--- src/rtl/lcd_bus_sched.sv ---
// LCD bus scheduler: merges a pixel-streamer write path with a FIFO of host
// command bytes onto one registered LCD bus. Pixel writes always win. Host
// bytes go out in atomic groups, only during vblank, with one idle bus cycle
// after every host write.
module lcd_bus_sched #(
  parameter int FIFO_DEPTH = 4
) (
  input  logic       clk,
  input  logic       reset,
  input  logic       vblank,
  input  logic       px_write,
  input  logic [7:0] px_data,
  input  logic       px_cd,
  input  logic       cmd_valid,
  output logic       cmd_ready,
  input  logic [7:0] cmd_data,
  input  logic       cmd_cd,
  input  logic       cmd_last,
  output logic [7:0] lcd_data,
  output logic       lcd_cd,
  output logic       lcd_write,
  output logic       cmd_pending
);

  localparam int AW = (FIFO_DEPTH > 1) ? $clog2(FIFO_DEPTH) : 1;

  typedef enum logic [1:0] {
    S_IDLE  = 2'd0,
    S_ISSUE = 2'd1,
    S_GAP   = 2'd2
  } state_t;

  state_t r_state;
  state_t w_state_nx;

  // FIFO entry layout: {cd, last, data[7:0]}
  logic [9:0]    r_mem [FIFO_DEPTH];
  logic [AW-1:0] r_wptr;
  logic [AW-1:0] r_rptr;
  logic [AW:0]   r_count;
  logic [AW:0]   r_groups;
  logic          r_last_issued;

  logic          r_lcd_write;
  logic [7:0]    r_lcd_data;
  logic          r_lcd_cd;

  logic          w_full;
  logic          w_accept;
  logic          w_pop;
  logic          w_bus_busy;
  logic [9:0]    w_head;
  logic          w_head_last;
  logic          w_grp_inc;
  logic          w_grp_dec;

  assign w_full      = (r_count == (AW+1)'(FIFO_DEPTH));
  // Held low during reset so nothing can be pushed while the FIFO is cleared.
  assign cmd_ready   = ~reset & ~w_full;
  assign w_accept    = cmd_valid & cmd_ready;
  assign w_head      = r_mem[r_rptr];
  assign w_head_last = w_head[8];
  // The bus is taken if a pixel write is being requested now or a write is
  // on the bus this cycle (the latter enforces the idle cycle between writes).
  assign w_bus_busy  = px_write | r_lcd_write;
  assign w_grp_inc   = w_accept & cmd_last;
  assign w_grp_dec   = w_pop & w_head_last;

  assign lcd_write   = r_lcd_write;
  assign lcd_data    = r_lcd_data;
  assign lcd_cd      = r_lcd_cd;
  assign cmd_pending = (r_count != '0);

  // Host scheduler next state; a group only starts once its last byte is
  // queued, then runs to completion regardless of vblank.
  always_comb begin
    w_state_nx = r_state;
    w_pop      = 1'b0;
    case (r_state)
      S_IDLE: begin
        if (vblank && (r_groups != '0) && !w_bus_busy)
          w_state_nx = S_ISSUE;
      end
      S_ISSUE: begin
        if (r_count == '0)
          w_state_nx = S_IDLE;
        else if (!w_bus_busy) begin
          w_pop      = 1'b1;
          w_state_nx = S_GAP;
        end
      end
      S_GAP: begin
        w_state_nx = r_last_issued ? S_IDLE : S_ISSUE;
      end
      default: w_state_nx = S_IDLE;
    endcase
  end

  // Scheduler state register and the last-flag of the byte just issued.
  always_ff @(posedge clk) begin
    if (reset) begin
      r_state       <= S_IDLE;
      r_last_issued <= 1'b0;
    end else begin
      r_state <= w_state_nx;
      if (w_pop)
        r_last_issued <= w_head_last;
    end
  end

  // FIFO pointers, occupancy and complete-group count; push and pop may
  // happen in the same cycle.
  always_ff @(posedge clk) begin
    if (reset) begin
      r_wptr   <= '0;
      r_rptr   <= '0;
      r_count  <= '0;
      r_groups <= '0;
    end else begin
      if (w_accept)
        r_wptr <= r_wptr + 1'b1;
      if (w_pop)
        r_rptr <= r_rptr + 1'b1;
      r_count  <= r_count + (AW+1)'(w_accept) - (AW+1)'(w_pop);
      r_groups <= r_groups + (AW+1)'(w_grp_inc) - (AW+1)'(w_grp_dec);
    end
  end

  // FIFO storage write.
  always_ff @(posedge clk) begin
    if (w_accept)
      r_mem[r_wptr] <= {cmd_cd, cmd_last, cmd_data};
  end

  // Registered LCD bus: pixel bytes take priority, host bytes fill idle slots,
  // data/cd hold their value when no write is strobed.
  always_ff @(posedge clk) begin
    if (reset) begin
      r_lcd_write <= 1'b0;
      r_lcd_data  <= 8'h00;
      r_lcd_cd    <= 1'b0;
    end else begin
      r_lcd_write <= px_write | w_pop;
      if (px_write) begin
        r_lcd_data <= px_data;
        r_lcd_cd   <= px_cd;
      end else if (w_pop) begin
        r_lcd_data <= w_head[7:0];
        r_lcd_cd   <= w_head[9];
      end
    end
  end

endmodule

--- config.mk ---
export PLATFORM = ihp-sg13g2
export DESIGN_NAME = lcd_bus_sched
export DESIGN_NICKNAME = d
export VERILOG_FILES = /design/src/rtl/lcd_bus_sched.sv
export SDC_FILE = /design/constraint.sdc
export NUM_CORES = 1
export LEC_CHECK = 0
export BUFFER_PORTS_ARGS = -buffer_cell sg13g2_buf_1
export CAP_MARGIN = 20
export CORE_AREA = 35 35 115 197
export CTS_CLUSTER_DIAMETER = 60
export DETAILED_ROUTE_END_ITERATION = 8
export DIE_AREA = 0 0 150 232
export REMOVE_ABC_BUFFERS = 1
export SKIP_LAST_GASP = 1
export SYNTH_ARGS = -nofsm -noshare
export SYNTH_HDL_FRONTEND = slang
export SYNTH_SLANG_ARGS = --single-unit
--- constraint.sdc ---
create_clock -name clk -period 2.2 [get_ports clk]
set_clock_uncertainty 0.05 [all_clocks]
set_input_delay 0.33 -clock clk [delete_from_list [all_inputs] [get_ports clk]]
set_output_delay 0.33 -clock clk [all_outputs]
set_load 0.005 [all_outputs]
==> results of run 1 <==
-- synth_stat cells, types with 2 or more instances --
master	n
nor3_2	2
nand2_1	6
xnor2_1	5
a21oi_1	8
mux2_2	2
nor2_1	23
nand2b_1	11
nand3b_1	2
or2_1	2
nor4_1	2
nor2b_1	4
buf_4	2
mux2_1	51
buf_2	3
nand4_1	3
or3_1	2
dfrbpq_1	65
nand3_1	4
o21ai_1	10
inv_1	4
buf_1	6
mux4_1	10
-- sequential cells by signal (all words and copies together), names as in the netlist, named ones only --
| signal | cells |
|---|---|
| r_groups | 3 |
| lcd_data | 8 |
| r_state | 2 |
| r_mem | 40 |
| r_count | 3 |
| lcd_write | 1 |
| r_rptr | 2 |
| lcd_cd | 1 |
| r_wptr | 2 |
| r_last_issued | 1 |
-- worst min-delay path, stage by stage --
cell      delay [ns]
buf_1           0.05
nand2b_1        0.07
o21ai_1         0.04
nor2_1          0.03
-- worst max-delay path by stage --
stage / startpoint / end / slack (ns) / depth (start not counted)
final: r_count[1]$_SDFF_PP0_ / r_mem[0][8]$_DFFE_PP_ / 0.67 / 6
after global routing: r_count[1]$_SDFF_PP0_ / r_mem[0][8]$_DFFE_PP_ / 0.53 / 6
after CTS: r_count[1]$_SDFF_PP0_ / r_mem[0][8]$_DFFE_PP_ / 0.63 / 6
after detailed placement: px_write / r_groups[1]$_SDFF_PP0_ / 0.63 / 5
after global placement: px_write / r_groups[2]$_SDFF_PP0_ / 0.63 / 5
after floorplan: reset / r_mem[2][0]$_DFFE_PP_ / 0.86 / 3
-- power by group --
group | internal [uW] | switching, uW
clock | 1110 | 439
combinational | 139 | 89.9
sequential | 1820 | 57.7
-- metal layers --
metal / track usage (%) / vias to the layer above / wire, um
Metal5: 0 / - / 0
Metal4: 0 / 0 / 13
Metal3: 6.40 / 8 / 4220
Metal2: 10.4 / 889 / 5770
Metal1: - / 1109 / -
-- stage by stage --
stage / hold WS [ns] / cells / total power (uW) / worst slack [ns]
2_1_floorplan: 0.228 / 291 / 2040 / 0.857
3_3_place_gp: 0.259 / 341 / 2110 / 0.627
3_5_place_dp: 0.261 / 341 / 2120 / 0.626
4_1_cts: 0.200 / 373 / 3670 / 0.627
5_1_grt: 0.205 / 373 / 3760 / 0.532
6_report: 0.217 / 373 / 3650 / 0.674
-- cell type report --
class | instances | share of cell area [%]
Clock inverter | 15 | 1.14
Timing Repair Buffer | 50 | 5.09
Sequential cell | 65 | 44.6
Multi-Input combinational cell | 157 | 31.7
Clock buffer | 17 | 10.5
Tie cell | 65 | 6.61
Inverter | 4 | 0.305
-- cells in the final DEF, fill, tap and decap left out, types with 10 or more instances in the layout --
master | Yosys | layout
o21ai_1 | 10 | 10
inv_1 | 4 | 19
buf_1 | 6 | 50
buf_16 | 0 | 16
mux2_1 | 51 | 51
nand2b_1 | 11 | 11
nor2_1 | 23 | 23
dfrbpq_1 | 65 | 65
tiehi | 1 | 65
mux4_1 | 10 | 10
-- logic make-up after synthesis --
family | after synthesis | synth area share, %
buffers and inverters | 16 | 2.59
and+or+nand+nor | 68 | 11.4
muxes | 63 | 24.1
other | 1 | 0.130
DFF | 65 | 56.9
AOI/OAI and AO/OA | 20 | 3.40
xor gates and xnor gates | 6 | 1.56
==> impl_results.md, run 1 <==
- Status: finished, violations left
- Violated checks: fanout limit
- Final min period: 1.53 ns
- Post-synthesis cell type count: 34
- Worst-path clk slew: approximately 0.030 ns
- P_leak: 0.387 uW
- Avg Cell Area, Syn: about 23 um2
- Hold depth: 4
- Top cell type by total area after synthesis: dfrbpq_1
- Final setup violation count: 0
- Register Area: 0.00318 mm2
- R2r startpoint: r_count[1]$_SDFF_PP0_
- P&R area growth vs syn: 27.4%
- Initial DRC Count: 52
- Via density: 5.38
- CP max-delay cell: buf_1
- Die height: ~230 um
- First-pass GRT wire length: 15.0 mm
- Synth Flop Type: dfrbpq_1
- Period utilization: just under 70%
- Worst-Skew Late Latency: just under 0.3 ns
- Max-fanout violation count: 1
- HP Class: input port to register
- Initial Util: approximately 44%
- Crit Reg-Reg Endpoint: r_mem[0][8]$_DFFE_PP_
- Initial DRT Pass Iterations: 4
- Fmax: 655 MHz
- Worst-path cell chain: nor2_1 -> a21oi_2 -> nand2_1 -> or3_1 -> buf_1 -> mux2_1
- Crit path kind: register to register
- H-tree levels: 4
- Worst reg-to-reg path cell count: 6
- Share of layout cells above drive strength 1: 6.97%
- Reg2reg setup slack: 0.67 ns
- CP required: ~2.3 ns
- CP top delay family: simple AND/OR/NAND/NOR gates
- CP max FO: 7
- Design area: ~0.0071 mm2
- Row cnt: between 40 and 50
- Vias in the first global route: roughly 2200
- CTS root buf: buf_8
- Worst EP arrival: between 1.5 and 2 ns
- RSZ-0062 raised after global routing: false
- Max Cap Viol: 0
- CP Capture Type: register
- Hold path startpoint: px_data[4]
- GRT Util Overall: 4.12%
- Netlist area before placement: approximately 0.0056 mm2
- Synth warnings: 1
- Post-CTS Setup Bufs: 0
- GP Congestion: 0.510
- Hold worst-path end: lcd_data[4]$_SDFFE_PP0P_
- Final Core Density: between 50% and 60%
- Tightest Pin Transition: around 0.47 ns
- Startpoint type of the worst setup path: register
- Cells resized by post-CTS repair: 0
- Count of final hold-check violations: 0
- I/O pin count: 36
- #FFs+latches synth: 65
- Max-slew headroom: roughly 81%
- Global route total overflow: 0
- Largest stage delay, worst path: between 0.2 and 0.3 ns
- Final number of max-transition violations: 0
- Nets: between 300 and 400
- Die Area: roughly 0.035 mm2
- Antenna cells: 0
- CTS tree: done
- Largest net degree at the start of global routing: 17
- Post-Synthesis Cells: approximately 240
- PortBufs: 35
- Seq/Total Area, Yosys: 56.9%
- CTS Buf Count: 17
- CTS sink count: 65
- Tapcell Cnt: 0
- Final ANT Viol Nets: 0
- WL per Instance: ~27 um
- Pwr/cell area: roughly 510 mW/mm2
- Top-area cell type share of the netlist area: 56.9%
- Detail Placement HPWL: about 8 mm
- Setup TNS: 0 ns
- Filler cells: 685
- Area of the multi-input gates: approximately 0.0023 mm2
- Initial antenna violation count: 0
- Hold_buf cts: 0
- Worst path buffer plus inverter count: 1
- Area after DPL: between 0.006 and 0.007 mm2
- Worst vdd ir: 6970 uV
- Residual DRC count: 0
- Die width: 150 um
- Placeable Area: 0.0127 mm2
- Clk buf depth: 2
- Routed Wire Length: 10.0 mm
- Via count: 2006
- Top cells by area, synth: dfrbpq_1 (57%), mux2_1 (17%), mux4_1 (6.8%)
Power figures use the tool's default switching activity.
==> inputs of run 2 (changes only) <==
--- a/config.mk
+++ b/config.mk
@@ -11,6 +11,7 @@
 export CTS_CLUSTER_DIAMETER = 60
 export DETAILED_ROUTE_END_ITERATION = 8
 export DIE_AREA = 0 0 150 232
+export PLACE_DENSITY = 0.67
 export REMOVE_ABC_BUFFERS = 1
 export SKIP_LAST_GASP = 1
 export SYNTH_ARGS = -nofsm -noshare
==> constraint.sdc (replaced) <==
create_clock -name clk -period 1.4 [get_ports clk]
set_clock_uncertainty 0.05 [all_clocks]
set_input_delay 0.21 -clock clk [delete_from_list [all_inputs] [get_ports clk]]
set_output_delay 0.21 -clock clk [all_outputs]
set_load 0.005 [all_outputs]
==> impl_results.md, run 2 (synthesized netlist as in run 1, its figures left out) <==
- Status: finished, violations left
- Hold_buf cts: 0
- Crit path kind: register to register
- GRT Util Overall: around 4.1%
- Final min period: between 1 and 1.5 ns
- Psw: between 900 and 1000 uW
- Largest register FFs: 40
- Violated checks: fanout limit
- Startpoint type of the worst setup path: register
- Clk buf depth: 2
- Residual DRC count: 0
- Final number of max-transition violations: 0
- WL per Instance: around 26 um
- CTS Buf Count: 17
- Antenna cells: 0
- First-pass GRT wire length: roughly 15 mm
- H-tree levels: 4
- I/O pin count: 36
- Row cnt: 42
- Worst vdd ir: slightly below 10000 uV
- GP Congestion: 0.504
- Placed cells: ~350
- Tapcell Cnt: 0
- Worst-path clk slew: 0.03 ns
- Max-fanout violation count: 1
- Largest net degree at the start of global routing: 17
- Comb pwr share: ~6.3%
- Placeable Area: around 0.013 mm2
- HP Class: input port to register
- Tightest Pin Transition: 0.231 ns
- Initial antenna violation count: 0
- Seq pwr share: around half
- Initial DRT Pass Iterations: 4
- Period utilization: about nine tenths
- Routed Wire Length: 9.78 mm
- Vias in the first global route: around 2100
- Detail Placement HPWL: between 7 and 8 mm
- Via density: ~5.3
- Pwr/cell area: ~800 mW/mm2
- Max-slew headroom: 90.8%
- Initial Util: roughly 44%
- Top reg by flops: r_mem
- Worst-Skew Late Latency: 0.29 ns
- PortBufs: 35
- Initial DRC Count: 60
- Worst EP arrival: around 1.4 ns
- Setup TNS: 0 ns
- P_leak: ~0.39 uW
- Nets: ~390
- Fmax: around 780 MHz
- Global route total overflow: 0
- Clock share of power: 42.2%
- Count of final hold-check violations: 0
- CP required: between 1.5 and 2 ns
- Int Power: approximately 4800 uW
- CP max FO: 7
- CP Capture Type: register
- Max Cap Viol: 0
- Non-filler cells, final: between 300 and 400
- Final ANT Viol Nets: 0
- P&R area growth vs syn: 28.4%
- Post-CTS Setup Bufs: 0
- RSZ-0062 raised after global routing: false
- Die Area: about 0.035 mm2
- CTS tree: done
- Die height: between 200 and 250 um
- Via count: ~2000
- CTS sink count: 65
- Most frequent cells in the layout: dfrbpq_1 (65), tiehi (65), buf_1 (54)
- Die width: roughly 150 um
- Switching Share: 15.9%
- Share of layout cells above drive strength 1: 7.63%
- Final setup violation count: 0
- CTS root buf: buf_8
- Cells resized by post-CTS repair: 0
## run 2: cell count changes in the layout (fill, tap and decap cells not counted)
cell,before,now
buf_2,0,3
buf_1,50,54
## run 2: worst max-delay path: stages (launching register included)
cell and delay [ns]:
dfrbpq_1 0.23, nor2_1 0.08, a21oi_2 0.16, nand2_1 0.15, or3_1 0.17, buf_1 0.16, mux2_1 0.16
## run 2: layout make-up
type                    count  area (um2)
inverters                   4        21.8
clock buffers              17         749
repair buffers             57         419
flip-flops and latches     65        3180
fillers                   645        5460
multi-input cells         157        2260
tie cells                  65         472
clock inverters            15        81.6
## run 2: final timing paths
kind / from / to / slack [ns] / cells past startpoint
max reg2reg: r_count[1]$_SDFF_PP0_ / r_mem[0][9]$_DFFE_PP_ / 0.11 / 6
min reg2reg: r_last_issued$_SDFFE_PP0P_ / r_last_issued$_SDFFE_PP0P_ / 0.25 / 2
min: cmd_data[2] / r_mem[1][2]$_DFFE_PP_ / 0.1 / 2
max: r_count[1]$_SDFF_PP0_ / r_mem[0][9]$_DFFE_PP_ / 0.11 / 6
## run 2: stage by stage
step / util (%) / area (um2) / worst slack [ns] / hold slack, ns / total power, uW
2_1_floorplan: - / 5940 / 0.0946 / 0.213 / 3200
5_1_grt: 56.8 / 7190 / 0.0186 / 0.0815 / 5920
6_report: 56.8 / 7190 / 0.114 / 0.0955 / 5720
4_1_cts: 56.8 / 7190 / 0.127 / 0.0743 / 5770
3_5_place_dp: 50.3 / 6360 / 0.117 / 0.250 / 3330
3_3_place_gp: 50.3 / 6360 / 0.140 / 0.246 / 3310
## run 2: metal layers
metal | track usage (%) | routed length (um) | up-vias
Metal4 | 0 | 73 | 0
Metal5 | 0 | 0 | -
Metal2 | 10.4 | 5580 | 895
Metal1 | - | - | 1123
Metal3 | 6.22 | 4120 | 12
## run 2: power groups by stage
stage | combinational, uW | sequential, uW | clock (uW)
CTS | 364 | 2950 | 2460
floorplan | 265 | 2940 | 0
detailed placement | 359 | 2970 | 0
finish | 359 | 2950 | 2420
global route | 400 | 2970 | 2560
global placement | 350 | 2960 | 0
==> inputs of run 3 (changes only) <==
--- a/config.mk
+++ b/config.mk
@@ -7,10 +7,10 @@
 export LEC_CHECK = 0
 export BUFFER_PORTS_ARGS = -buffer_cell sg13g2_buf_1
 export CAP_MARGIN = 20
-export CORE_AREA = 35 35 115 197
+export CORE_AREA = 35 35 138 162
 export CTS_CLUSTER_DIAMETER = 60
 export DETAILED_ROUTE_END_ITERATION = 8
-export DIE_AREA = 0 0 150 232
+export DIE_AREA = 0 0 173 197
 export PLACE_DENSITY = 0.67
 export REMOVE_ABC_BUFFERS = 1
 export SKIP_LAST_GASP = 1
==> impl_results.md, run 3 (synthesized netlist as in run 1, its figures left out) <==
- Share of layout cells above drive strength 1: between 7 and 8%
- Final number of max-transition violations: 0
- Violated checks: fanout limit
- CTS tree: done
- RSZ-0062 raised after global routing: false
- Largest register FFs: 40
- Worst vdd ir: around 4400 uV
- Max-fanout violation count: 1
- Period utilization: between 90% and 100%
- P_leak: between 0.3 and 0.4 uW
- Area after DPL: between 0.006 and 0.007 mm2
- Row cnt: 32
- Detail Placement HPWL: 7.71 mm
- Worst EP arrival: ~1.5 ns
- GP Congestion: 0.494
- Worst reg-to-reg path cell count: 6
- Clk buf depth: 2
- CTS root buf: buf_4
- Pwr/cell area: between 600 and 700 mW/mm2
- R2r startpoint: r_count[1]$_SDFF_PP0_
- Crit path from: r_count[1]$_SDFF_PP0_
- Placeable Area: around 0.012 mm2
- Hold depth: 2
- Initial DRT Pass Iterations: 4
- CTS Buf Count: 17
- Post-CTS Setup Bufs: 0
- H-tree levels: 4
- Final ANT Viol Nets: 0
- Most frequent cells in the layout: dfrbpq_1 (65), tiehi (65), buf_1 (52)
- Tightest Pin Transition: between 0.4 and 0.5 ns
- Max Cap Viol: 0
- Max-slew headroom: between 80% and 90%
- Routed wl Metal4: between 150 and 200 um
- HP Class: input port to register
- Via density: approximately 5.4
- Uppermost layer routed: Metal4
- Tapcell Cnt: 0
- Final min period: approximately 1.3 ns
- Count of final hold-check violations: 0
- Residual DRC count: 0
- Vias in the first global route: between 2000 and 2500
- First-pass GRT wire length: approximately 15 mm
- CTS sink count: 65
- CP Capture Type: register
- Die Area: roughly 0.034 mm2
- Final setup violation count: 0
- Initial antenna violation count: 0
- I/O pin count: 36
- Worst-path clk slew: 0.03 ns
- Die height: 197 um
- Status: finished, violations left
- Hold path startpoint: reset
- Routed Wire Length: just under 10 mm
- Fmax: approximately 770 MHz
- Largest net degree at the start of global routing: 17
- Top reg by flops: r_mem
- Startpoint type of the worst setup path: register
- Filler cells: 691
- Via count: about 2000
- Hold_buf cts: 0
- Die width: 173 um
- Initial DRC Count: 77
- Global route total overflow: 0
- WL per Instance: about 26 um
- P&R area growth vs syn: 22.0%
- CP max FO: 7
- CP required: about 1.6 ns
- Initial Util: between 40% and 50%
- GRT Util Overall: under 10%
- Nets: a little under 400
- WL Metal3: roughly 4.2 mm
- Setup TNS: 0 ns
- Worst-Skew Late Latency: between 0.3 and 0.4 ns
- WL Metal2: 5.47 mm
- Design area: a little under 0.007 mm2
- Cells resized by post-CTS repair: 0
- PortBufs: 35
- Antenna cells: 0
- Crit path kind: register to register
## run 3: worst paths after layout
check                          endpoint  slack (ns)
max               r_mem[0][5]$_DFFE_PP_        0.10
min              r_wptr[0]$_SDFFE_PP0P_        0.03
max reg2reg       r_mem[0][5]$_DFFE_PP_        0.10
min reg2reg  r_last_issued$_SDFFE_PP0P_        0.26
## run 3: cell type report
class / count / area (um2) / area share (%)
Tie cell: 65 / 472 / 6.91
Inverter: 4 / 21.8 / 0.319
Clock buffer: 17 / 392 / 5.74
Sequential cell: 65 / 3180 / 46.6
Clock inverter: 15 / 81.6 / 1.20
Timing Repair Buffer: 55 / 419 / 6.14
Multi-Input combinational cell: 157 / 2260 / 33.1
## run 3: metrics by stage
stage / util [%] / total power [uW] / instances / hold slack (ns) / worst slack (ns)
floorplan: - / 3200 / 291 / 0.213 / 0.0946
global placement: 51.2 / 3320 / 346 / 0.254 / 0.0790
detailed placement: 51.2 / 3330 / 346 / 0.254 / 0.0886
CTS: 55.0 / 4780 / 378 / 0.0321 / 0.112
global route: 55.0 / 4900 / 378 / 0.0295 / 0.00260
finish: 55.0 / 4740 / 378 / 0.0335 / 0.103
## run 3: critical path, cell delays in order (launching register included)
cell and delay (ns):
dfrbpq_1 0.23, nor2_1 0.08, a21oi_2 0.16, nand2_1 0.16
or3_1 0.17, buf_2 0.16, mux2_1 0.16
## run 3: report_power, final
part	switching [uW]	total [uW]	internal (uW)
registers	92.3	2940	2850
clock network	544	1440	892
logic	143	362	219
## run 3: layer usage
metal / global-route usage, % / vias to the layer above
Metal5: 0 / -
Metal4: 0 / 0
Metal3: 6.32 / 28
Metal2: 9.95 / 897
Metal1: - / 1120
